## config.mk

```make
export PLATFORM = asap7
export DESIGN_NAME = pll_reset_sequencer
export DESIGN_NICKNAME = d
export VERILOG_FILES = /design/src/rtl/pll_reset_sequencer.sv
export SDC_FILE = /design/constraint.sdc
export NUM_CORES = 1
export LEC_CHECK = 0
export BUFFER_PORTS_ARGS = -buffer_cell BUFx2_ASAP7_75t_R
export CORE_ASPECT_RATIO = 2
export CORE_MARGIN = 1
export CORE_UTILIZATION = 53
export CORNER = WC
export DETAILED_ROUTE_END_ITERATION = 7
export PLACE_DENSITY = 0.77
export SLEW_MARGIN = 20
export SYNTH_ARGS = -nofsm -noshare
export SYNTH_HDL_FRONTEND = slang
export SYNTH_SLANG_ARGS = --single-unit
```

## constraint.sdc

```tcl
# times in ps, capacitances in fF
create_clock -name clock -period 414 [get_ports clock]
set_input_delay 20.7 -clock clock [delete_from_list [all_inputs] [get_ports clock]]
set_output_delay 20.7 -clock clock [all_outputs]
set_load 0.5 [all_outputs]
```

## src/rtl/pll_reset_sequencer.sv

```systemverilog
// pll_reset_sequencer
//   Holds the downstream clock domain in reset until the PLL has reported lock
//   continuously for STABLE_CYCLES cycles, then keeps the reset asserted for a
//   further HOLD_CYCLES cycles before releasing it. Lock loss while running
//   re-enters the sequence and is counted; software can request a re-reset.
//
// Ports
//   clock      in   PLL output clock of the consuming domain (sole clock)
//   resetn     in   synchronous active-low reset
//   locked     in   PLL lock indicator, asynchronous to clock
//   sw_reset   in   single-cycle software re-reset request (honoured in RUN)
//   rst_out_n  out  registered active-low reset for the clock domain
//   ready      out  registered, high only in RUN
//   state      out  FSM state: 0 WAIT_LOCK, 1 STABILIZE, 2 HOLD, 3 RUN
//   loss_count out  saturating count of lock losses seen in RUN

module pll_reset_sequencer #(
    parameter int unsigned STABLE_CYCLES = 1024,
    parameter int unsigned HOLD_CYCLES   = 16
) (
    input  logic       clock,
    input  logic       resetn,
    input  logic       locked,
    input  logic       sw_reset,
    output logic       rst_out_n,
    output logic       ready,
    output logic [1:0] state,
    output logic [7:0] loss_count
);

    localparam logic [1:0] WAIT_LOCK = 2'd0;
    localparam logic [1:0] STABILIZE = 2'd1;
    localparam logic [1:0] HOLD      = 2'd2;
    localparam logic [1:0] RUN       = 2'd3;

    localparam logic [15:0] STABLE_LAST = 16'(STABLE_CYCLES - 1);
    localparam logic [15:0] HOLD_LAST   = 16'(HOLD_CYCLES - 1);

    logic [1:0]  sync_q;
    logic        locked_s;
    logic [1:0]  state_q, state_d;
    logic [15:0] cnt_q, cnt_d;
    logic [7:0]  loss_q, loss_d;
    logic        rst_out_n_q;
    logic        ready_q;

    assign locked_s = sync_q[1];

    always_comb begin
        state_d = state_q;
        cnt_d   = cnt_q;
        loss_d  = loss_q;
        case (state_q)
            WAIT_LOCK: begin
                cnt_d = '0;
                if (locked_s) begin
                    state_d = STABILIZE;
                end
            end
            STABILIZE: begin
                if (!locked_s) begin
                    state_d = WAIT_LOCK;
                    cnt_d   = '0;
                end else if (cnt_q == STABLE_LAST) begin
                    state_d = HOLD;
                    cnt_d   = '0;
                end else begin
                    cnt_d = cnt_q + 16'd1;
                end
            end
            HOLD: begin
                if (!locked_s) begin
                    state_d = WAIT_LOCK;
                    cnt_d   = '0;
                end else if (cnt_q == HOLD_LAST) begin
                    state_d = RUN;
                    cnt_d   = '0;
                end else begin
                    cnt_d = cnt_q + 16'd1;
                end
            end
            RUN: begin
                cnt_d = '0;
                // Lock loss outranks a simultaneous software request.
                if (!locked_s) begin
                    state_d = WAIT_LOCK;
                    if (loss_q != 8'hFF) begin
                        loss_d = loss_q + 8'd1;
                    end
                end else if (sw_reset) begin
                    state_d = HOLD;
                end
            end
            default: begin
                state_d = WAIT_LOCK;
                cnt_d   = '0;
            end
        endcase
    end

    always_ff @(posedge clock) begin
        if (!resetn) begin
            sync_q      <= '0;
            state_q     <= WAIT_LOCK;
            cnt_q       <= '0;
            loss_q      <= '0;
            rst_out_n_q <= 1'b0;
            ready_q     <= 1'b0;
        end else begin
            sync_q      <= {sync_q[0], locked};
            state_q     <= state_d;
            cnt_q       <= cnt_d;
            loss_q      <= loss_d;
            // Decoded from the next state so the outputs move on the same
            // edge as state, without a combinational path to the pins.
            rst_out_n_q <= (state_d == RUN);
            ready_q     <= (state_d == RUN);
        end
    end

    assign rst_out_n  = rst_out_n_q;
    assign ready      = ready_q;
    assign state      = state_q;
    assign loss_count = loss_q;

endmodule

```

# Word-level counts from Yosys, hierarchy flattened

Cells that the tools add are included.
W data, S select, Z words.

Magnitude comparators: 0
Equal/unequal tests: 7
Shift operators: 0
Add/sub/neg operators: 2
Multiply operators: 0
Multiplexer cells: 13
Bitwise operators: 1
Div/mod/pow operators: 0
Reductions and logical operators: 3

Operator list:

| cell                    | number |
|---|---|
| $mux W16                | 4 |
| $pmux W16 S3            | 1 |
| $add A16 B1 Y16 const B | 1 |
| $eq A16 B10 Y1 const B  | 1 |
| $eq A16 B4 Y1 const B   | 1 |
| $mux W2                 | 7 |
| $add A8 B1 Y8 const B   | 1 |
| $ne A8 B8 Y1 const B    | 1 |
| $pmux W2 S4             | 1 |
| $eq A2 B2 Y1 const B    | 3 |
| $reduce_and A3 Y1       | 1 |
| $eq A2 B1 Y1 const B    | 1 |
| $logic_not A2 Y1        | 1 |
| $reduce_or A2 Y1        | 1 |
| $not A1 Y1              | 1 |

Memory bits (read-only): 0
Bits in writable memories: 0
Output and inout bits: 12
Bits in latches: 0
Memories: 0
Bits in registers: 29

# Logic depth before layout (Yosys ltp)

Gate-level depths: netlist of run 1.

Depth after elaboration: 5
Gate-level depth with buffers: 7
Gate-level depth less buffers: 4

# Worst setup path before layout of run 1

No wires, ideal clock.

Path type: flip-flop to flip-flop
Start point: reg cnt_q[1]
End point: reg cnt_q[3]
Buffers on the path: 2
Setup time: 7.9 ps
Cell stages (with the launch flop): 7
Slack: -36.5 ps
Data arrival time: 442.6 ps
Path through: DFFHQNx1 -> OR4x2 -> OR4x1 -> OA21x2 -> BUFx6f -> OA211x2 -> BUFx6f

Word-level cells in the longest chain between the ends: 4
Elaborated cells between the ends (all ways): 8
Those cells by class: add/sub (1); eq/ne (2); mux (5)

RTL lines:

| what                                          | RTL line | source |
|---|---|---|
| start, declared                               | 42       | `logic [15:0] cnt_q, cnt_d;` |
| start signal, assigned                        | 112      | `cnt_q <= cnt_d;` |
| $add A16 B1 Y16, or another cell as far along | 68, 79   |  |
| $mux W16 (on tied branches)                   | 64, 75   |  |
| $mux W16 (on tied branches)                   | 61, 72   |  |
| $pmux W16 S3 (*)                              | 53       | `case (state_q)` |

Every way passes the cells marked *; elsewhere a longest branch is shown, timed or not.
A chain may end at the register's enable or synchronous reset.

# Worst setup path after layout of run 1

Start point: reg cnt_q[1]
End point: reg cnt_q[11]

Same word-level chain as after synthesis.

==> results.cfg, run 1 <==
[cts]
cts_root_buffer = BUFx2
cts_buffers = 5
cts_tree = done
clkTransAtPathRegs_ps = 44
cts_num_sinks = 29
cts.repair.resized = 0
post-cts-setup-buffers = 0
cts.path.max_buffers = 2
htreeDepth = 2
clk_latency_ps = 74

[power_and_ir_drop]
total_power_uw = 114
leakage_nw = 334
ir_drop_v = 0.00270
pwr_density_cell_nw_per_um2 = 4410

[timing]
finalMaxSlewViolations = 0
worst_pin_slew_ps = 161
fin_worst_skew_ps = 7.29
slew_headroom = 0.498
whs_ps = 5.45
maxClockFrequency_ghz = 2.49
period_needed_ps = 401
setup_viol = 0
finalCritPeriodShare = 0.969
rsz0062_at_grt = false
finalWorstSetupSlack_ps = 12.9
hold_viol_final = 0

[worst_setup_path]
cp.arrival_ps = 453
path_class = register to register
startpoint_type = register
reg2regPathDepth = 4
ff2ff_setup_slack_ps = 13
r2r-start = cnt_q[1]$_SDFF_PN0_
worst_setup_path_end_kind = register
r2r_end = cnt_q[11]$_SDFF_PN0_
cp_max_fo = 7
cp.required_ps = 466

[synth]
synth_cell_types = 30
ys_seq_area_frac = 0.371
synth_area_um2 = 22.8
synth.top_cells.by_area = DFFHQNx1 (37%), OA211x2 (7.7%), BUFx6f (5.1%)
netlist.area_leader.share = 0.371
ys_ff_latch = 29
syn_inst = 172
synth_area_leader_cell = DFFHQNx1
synthesis.nets = 176
ys_warn_count = 1
avgSynthCellArea_um2 = 0.132

[placement]
dp_cells = 250
gp_congestion = 0.495
post_dp_cell_area_um2 = 24.8
portBuffers = 15
post-dp-hpwl_um = 261
dp_slack_ps = 24.4

[floorplanning]
die_w_um = 6.64
die_h_um = 11.3
pin_count = 16
core_area_um2 = 42.1
rows = 34
die_area_um2 = 74.8
initial_core_util = 0.540

[cells_and_area]
nets = 197
syn2layout_area_growth_pct = 13.8
antenna_cells = 0
design_area_um2 = 25.9
layout-drive-gt1-share = 0.433
final_cells = 262

[detailed_routing]
num_vias = 1532
wl_per_cell_um = 1.34
drc = 0
wirelength_um = 351
vias_per_cell = 5.85
ant_nets = 0
drtIter0Drc = 16
drt_pass1_iterations = 3

[global_routing]
grt-ovfl-total = 0
grt_busiest_layer = M3
grt_pass1_vias = 1507
use_m2 = 0.130
grtUsagem4 = 0.0249
use_m3 = 0.132
grt_first_pass_wirelength_um = 618
grt_max_degree = 17
grt.total_usage = 0.0631

[job]
cap_violations = 0

[run_status]
status = finished clean

[worst_hold_path]
min_to = ready$_SDFF_PN0_
hold_path_class = primary input to register
hold_path_depth = 4
hp-start = sw_reset
## kinds of logic (layout without fill, tap and decap cells)
group                  count (synthesis)  count (layout)  share of synthesized area
AND/OR/NAND/NOR                       60              60                      0.268
flip-flops                            29              29                      0.371
XOR/XNOR                               4               4                     0.0282
buffers and inverters                 43              65                      0.141
AO/OA/AOI/OAI                         36              36                      0.191
## how the worst max path moves through the flow
stage	startpoint	end	slack, ps	cells after the start
floorplan	cnt_q[0]$_SDFF_PN0_	cnt_q[3]$_SDFF_PN0_	-34	7
global placement	cnt_q[1]$_SDFF_PN0_	cnt_q[11]$_SDFF_PN0_	29	4
detailed placement	cnt_q[1]$_SDFF_PN0_	cnt_q[11]$_SDFF_PN0_	24	4
CTS	cnt_q[1]$_SDFF_PN0_	cnt_q[11]$_SDFF_PN0_	12	4
global route	cnt_q[1]$_SDFF_PN0_	cnt_q[11]$_SDFF_PN0_	7	4
finish	cnt_q[1]$_SDFF_PN0_	cnt_q[11]$_SDFF_PN0_	13	4
## cells in the mapped netlist (all sizes together)
cell type  number
OR4             8
OA21            6
DFFHQN         29
NOR2            7
NAND2          10
NOR3            4
OA211          15
AND5            1
AND3            5
OR3            10
OA31            1
XOR2            3
AO31            3
AOI21           2
OAI21           2
INV            21
AND2            4
OR5             4
OR2             1
XNOR2           1
BUF            22
NAND3           2
AO21            7
AND4            4
## layer usage
| layer | part of all wire | wire, um |
|---|---|---|
| M7 | 0 | 0 |
| M2 | 0.37 | 130 |
| M3 | 0.53 | 185 |
| M5 | 0.028 | 10 |
| M4 | 0.068 | 24 |
| M6 | 0 | 0 |
## flip-flops by register name, summed over array words and instances, names as in the netlist
name	flops
state	2
sync_q	2
loss_count	8
ready	1
cnt_q	16
## power by group
group	switching (mW)	total [mW]	internal (mW)
Sequential	0.000180	0.0653	0.0650
Combinational	0.00122	0.00267	0.00120
Clock	0.0219	0.0462	0.0243
Total	0.0233	0.114	0.0905
## layout by cell type, fill, tap and decap left out, drive strengths merged, types with 2 or more instances in the layout
master / n
OA211: 15
AND4: 4
XOR2: 3
INV: 21
AND3: 5
OR5: 4
OA21: 6
NAND2: 10
OAI21: 2
BUF: 44
OR3: 10
AO21: 7
OR4: 8
AO31: 3
NAND3: 2
AND2: 4
AOI21: 2
DFFHQN: 29
NOR2: 7
NOR3: 4
## worst max-delay path: stages (launching register included)
cell and delay (ps):
DFFHQNx1 106, OR4x2 92, OR5x2 95, XOR2x2 55
OA21x2 31
## metrics by stage
step | utilization | TNS (ps)
final | 0.615 | 0
after global placement | 0.589 | 0
after floorplan | - | -224
after CTS | 0.615 | 0
after global routing | 0.615 | 0
after detailed placement | 0.589 | 0
## cell type report
type | count | area (um^2)
fillers | 237 | 16.2
multi-input cells | 100 | 11.1
flip-flops and latches | 29 | 8.46
repair buffers | 36 | 2.62
well taps | 68 | 1.98
inverters | 21 | 0.933
clock buffers | 8 | 0.802
## repair_timing
action / CTS / global route
endpoints found under the hold margin: 6 / 0
hold buffers: 4 / 0
endpoints found under the setup margin: 0 / 0
Power figures use the tool's default switching activity.
==> run 2: changes to the inputs <==
CTS_CLUSTER_DIAMETER = 25   (was unset)
REMOVE_ABC_BUFFERS = 1   (was unset)
==> run 2 against run 1 <==
Against the previous run: flip-flop and latch count is the same; clock skew shrank 0.63 ps; global-route usage is 0.16 points lower; worst setup slack better by 6.1 ps; register-to-register slack improved by 6 ps; final cell count rose by 0.38%; sequential power hardly changed.
==> results.cfg, run 2 (synthesis gave the netlist of run 1 again) <==
[run_status]
status = finished clean

[global_routing]
grt_pass1_vias = 1492
grt.total_usage = 0.0616
grt_max_degree = 17
grt_first_pass_wirelength_um = 602
grt-ovfl-total = 0

[placement]
post-dp-hpwl_um = 256
dp_slack_ps = 28.9
portBuffers = 15
gp_congestion = 0.499

[floorplanning]
die_w_um = 6.64
initial_core_util = 0.540
core_area_um2 = 42.1
die_h_um = 11.3
rows = 34
die_area_um2 = 74.8
pin_count = 16

[power_and_ir_drop]
pwr_density_cell_nw_per_um2 = 4010
ir_drop_v = 0.00165
p_clk_frac = 0.340
pwr-share-seq = 0.633
switching_share = 0.208
p_int_uw = 81.3
leakage_nw = 330
p_comb_frac = 0.026
total_power_uw = 103
power.switching_uw = 21.5

[worst_setup_path]
r2r_end = cnt_q[13]$_SDFF_PN0_
path_class = register to register
worstSetupEndpoint = cnt_q[13]$_SDFF_PN0_
r2r-start = cnt_q[6]$_SDFF_PN0_
startpoint_type = register
cp.required_ps = 481
cp_max_fo = 16
cp.arrival_ps = 461
worst_setup_path_end_kind = register
ff2ff_setup_slack_ps = 19
crit_path_start = cnt_q[6]$_SDFF_PN0_
reg2regPathDepth = 4

[detailed_routing]
drtIter0Drc = 51
drt_pass1_iterations = 4
wl_per_cell_um = 1.32
num_vias = 1491
vias_per_cell = 5.67
wirelength_um = 346
drc = 0
ant_nets = 0

[timing]
finalMaxSlewViolations = 0
hold_viol_final = 0
period_needed_ps = 395
finalCritPeriodShare = 0.954
rsz0062_at_grt = false
worst_pin_slew_ps = 160
slew_headroom = 0.501
fin_worst_skew_ps = 6.66
tns_ps = 0
setup_viol = 0
finalWorstSetupSlack_ps = 19.1
maxClockFrequency_ghz = 2.53

[cts]
clk_latency_ps = 73
cts.repair.resized = 0
clkTransAtPathRegs_ps = 41
cts.path.max_buffers = 2
cts_tree = done
cts_num_sinks = 29
post-cts-setup-buffers = 0
cts_buffers = 5
htreeDepth = 2
cts_root_buffer = BUFx2

[cells_and_area]
syn2layout_area_growth_pct = 13.1
largest_register = cnt_q
final_common_cell = BUFx2
layout-drive-gt1-share = 0.436
nets = 198
antenna_cells = 0
fillers = 228
layout_common_cells = BUFx2 (45), DFFHQNx1 (29), INVx1 (20)
largest_reg_flops = 16
postLayoutCoreUtil = 0.611

[job]
cap_violations = 0

[worst_hold_path]
hold_path_class = primary input to register
run 2: timing repair:
action                     4_1_cts  5_1_grt
hold endpoints to repair         6        0
setup endpoints to repair        0        0
hold buffers                     4        0
run 2: per-stage QoR:
stage,hold slack (ps),std cells,instance area [um^2]
3_5_place_dp,56.1,251,24.9
2_1_floorplan,23.6,150,20.5
3_3_place_gp,56.2,251,24.9
5_1_grt,2.26,263,25.8
4_1_cts,5.10,263,25.8
6_report,6.89,263,25.8
run 2: how the worst min path moves through the flow:
| stage | depth (start not counted) | endpoint | slack (ps) | from |
|---|---|---|---|---|
| global route | 4 | ready$_SDFF_PN0_ | 2 | sw_reset |
| global placement | 2 | sync_q[0]$_SDFF_PN0_ | 56 | locked |
| floorplan | 1 | loss_count[1]$_SDFFE_PN0P_ | 24 | resetn |
| finish | 4 | ready$_SDFF_PN0_ | 7 | sw_reset |
| detailed placement | 2 | sync_q[0]$_SDFF_PN0_ | 56 | locked |
| CTS | 4 | ready$_SDFF_PN0_ | 5 | sw_reset |
run 2: final cells by class:
cell class	instances	area (um^2)	area share
sequential	29	8.46	0.328
clock buffer	8	0.583	0.0226
inverter	21	0.933	0.0362
multi-input combinational	100	11.1	0.431
tap	68	1.98	0.0770
timing repair buffer	37	2.70	0.105
run 2: power by group through the flow:
stage | sequential (mW) | clock [mW] | combinational [mW]
after floorplan | 0.0681 | 0 | 0.00109
after global placement | 0.0681 | 0 | 0.00216
after detailed placement | 0.0681 | 0 | 0.00217
after CTS | 0.0654 | 0.0357 | 0.00266
after global routing | 0.0653 | 0.0379 | 0.00286
final | 0.0654 | 0.0351 | 0.00269
run 2: per-layer routing:
| metal | vias to the layer above | wire [um] | track usage |
|---|---|---|---|
| M1 | 631 | - | - |
| M2 | 783 | 136 | 0.128 |
| M3 | 60 | 175 | 0.128 |
| M4 | 17 | 23 | 0.0243 |
| M5 | 0 | 10 | 0.0207 |
| M6 | 0 | 0 | 0 |
| M7 | - | 0 | 0 |
run 2: critical path: stages, from the launching register on:
cell and delay, ps:
DFFHQNx1 104, OR4x2 89, OR4x1 67, OA21x2 67
OA211x2 59
==> run 3: changes to the inputs <==
==> constraint.sdc (replaced) <==
# times in ps, capacitances in fF
create_clock -name clock -period 414 [get_ports clock]
set_input_delay 41.4 -clock clock [delete_from_list [all_inputs] [get_ports clock]]
set_output_delay 41.4 -clock clock [all_outputs]
set_load 0.5 [all_outputs]
==> run 3 against run 2 <==
Against the previous run: non-clock buffer count shrank 1; via count shrank 1.6%; final cell count shrank 0.76%; design area shrank 0.40%; worst setup slack gained 3.2 ps; critical path type unchanged; maximum frequency grew 0.82%; first-iteration DRC count shrank 14%; clock-buffer cell count shrank 1.
==> results.cfg, run 3 (synthesis gave the netlist of run 1 again) <==
[placement]
post_dp_cell_area_um2 = 25.0
dp_slack_ps = 29.9
portBuffers = 15
post-dp-hpwl_um = 251
gp_congestion = 0.502

[floorplanning]
die_h_um = 11.3
rows = 34
die_w_um = 6.64
pin_count = 16
initial_core_util = 0.540
core_area_um2 = 42.1
die_area_um2 = 74.8

[worst_setup_path]
cp.required_ps = 479
crit_family = simple AND/OR/NAND/NOR gates
path_cells = OR4x2 -> OR4x1 -> OA21x2 -> OA211x2
slowest_stage = DFFHQNx1
startpoint_type = register
path_buf_inv = 0
max_stage_delay_ps = 103
cp_max_fo = 16
cp.arrival_ps = 457
path_class = register to register
worst_setup_path_end_kind = register

[cells_and_area]
antenna_cells = 0
nets = 197
postLayoutCoreUtil = 0.609
design_area_um2 = 25.7
largest_register = cnt_q
layout_common_cells = BUFx2 (42), DFFHQNx1 (29), INVx1 (20)
largest_reg_flops = 16
syn2layout_area_growth_pct = 12.7
layout-drive-gt1-share = 0.430
final_common_cell = BUFx2

[detailed_routing]
wl_per_cell_um = 1.25
drt_pass1_iterations = 3
dr_wl_m3_um = 165
m2Wirelength_um = 130
vias_per_cell = 5.62
num_vias = 1467
ant_nets = 0
drtIter0Drc = 44
m4_length_um = 19
wirelength_um = 326
drc = 0

[cts]
cts_num_sinks = 29
cts_root_buffer = BUFx2
cts_buffers = 5
clkTransAtPathRegs_ps = 39
cts.path.max_buffers = 2
cts_tree = done
cts.repair.resized = 0
clk_latency_ps = 73
htreeDepth = 2

[timing]
rsz0062_at_grt = false
hold_viol_final = 0
finalMaxSlewViolations = 0
slew_headroom = 0.506
setup_viol = 0
worst_pin_slew_ps = 158
maxClockFrequency_ghz = 2.55
finalCritPeriodShare = 0.946
tns_ps = 0
period_needed_ps = 392
finalWorstSetupSlack_ps = 22.3
fin_worst_skew_ps = 7.33

[power_and_ir_drop]
ir_drop_v = 0.00190
pwr_density_cell_nw_per_um2 = 3990
switching_share = 0.204
p_int_uw = 81.1
pwr-share-seq = 0.639
p_comb_frac = 0.025
leakage_nw = 329
p_clk_frac = 0.336
power.switching_uw = 20.9
total_power_uw = 102

[global_routing]
grt_first_pass_wirelength_um = 583
grt_max_degree = 17
grt-ovfl-total = 0
grt_pass1_vias = 1443
grt.total_usage = 0.0601

[worst_hold_path]
hold_path_class = primary input to register

[run_status]
status = finished clean

[job]
cap_violations = 0
[run 3: what timing repair did]
| action | 4_1_cts | 5_1_grt |
|---|---|---|
| endpoints found under the hold margin | 1 | 0 |
| hold buffers | 1 | 0 |
| setup buffers | 0 | 0 |
[run 3: cell type report]
cell class | count | area (um^2)
clock buffer | 7 | 0.554
fill | 227 | 16.5
inverter | 21 | 0.933
multi-input combinational | 100 | 11.1
sequential | 29 | 8.46
tap | 68 | 1.98
timing repair buffer | 36 | 2.62
[run 3: worst paths after layout]
check / end / from / cells after the start / slack, ps
worst max-delay path: cnt_q[13]$_SDFF_PN0_ / cnt_q[6]$_SDFF_PN0_ / 4 / 22
worst min-delay path: sync_q[0]$_SDFF_PN0_ / locked / 3 / 19
worst max register to register: cnt_q[13]$_SDFF_PN0_ / cnt_q[6]$_SDFF_PN0_ / 4 / 22
worst min register to register: sync_q[1]$_SDFF_PN0_ / sync_q[0]$_SDFF_PN0_ / 1 / 66
[run 3: power groups by stage]
stage / registers, mW / logic (mW) / clock network (mW)
floorplan: 0.0681 / 0.00109 / 0
global placement: 0.0681 / 0.00241 / 0
detailed placement: 0.0681 / 0.00243 / 0
CTS: 0.0654 / 0.00256 / 0.0351
global route: 0.0653 / 0.00272 / 0.0375
finish: 0.0654 / 0.00255 / 0.0344
[run 3: layer usage]
layer	share of wire	track usage	vias to the layer above
M1	-	-	628
M2	0.40	0.129	780
M3	0.51	0.120	42
M4	0.058	0.0277	17
M5	0.031	0.0185	0
M6	0	0	0
M7	0	0	-
[run 3: tightest hold or removal path, stage by stage]
cell and delay [ps]:
BUFx2 23, BUFx2 26, AND2x2 27
[run 3: stage by stage]
stage,instances,hold WS [ps]
after global routing,261,12.3
after global placement,253,70.9
after detailed placement,253,72.0
after floorplan,150,44.3
final,261,18.9
after CTS,261,18.0
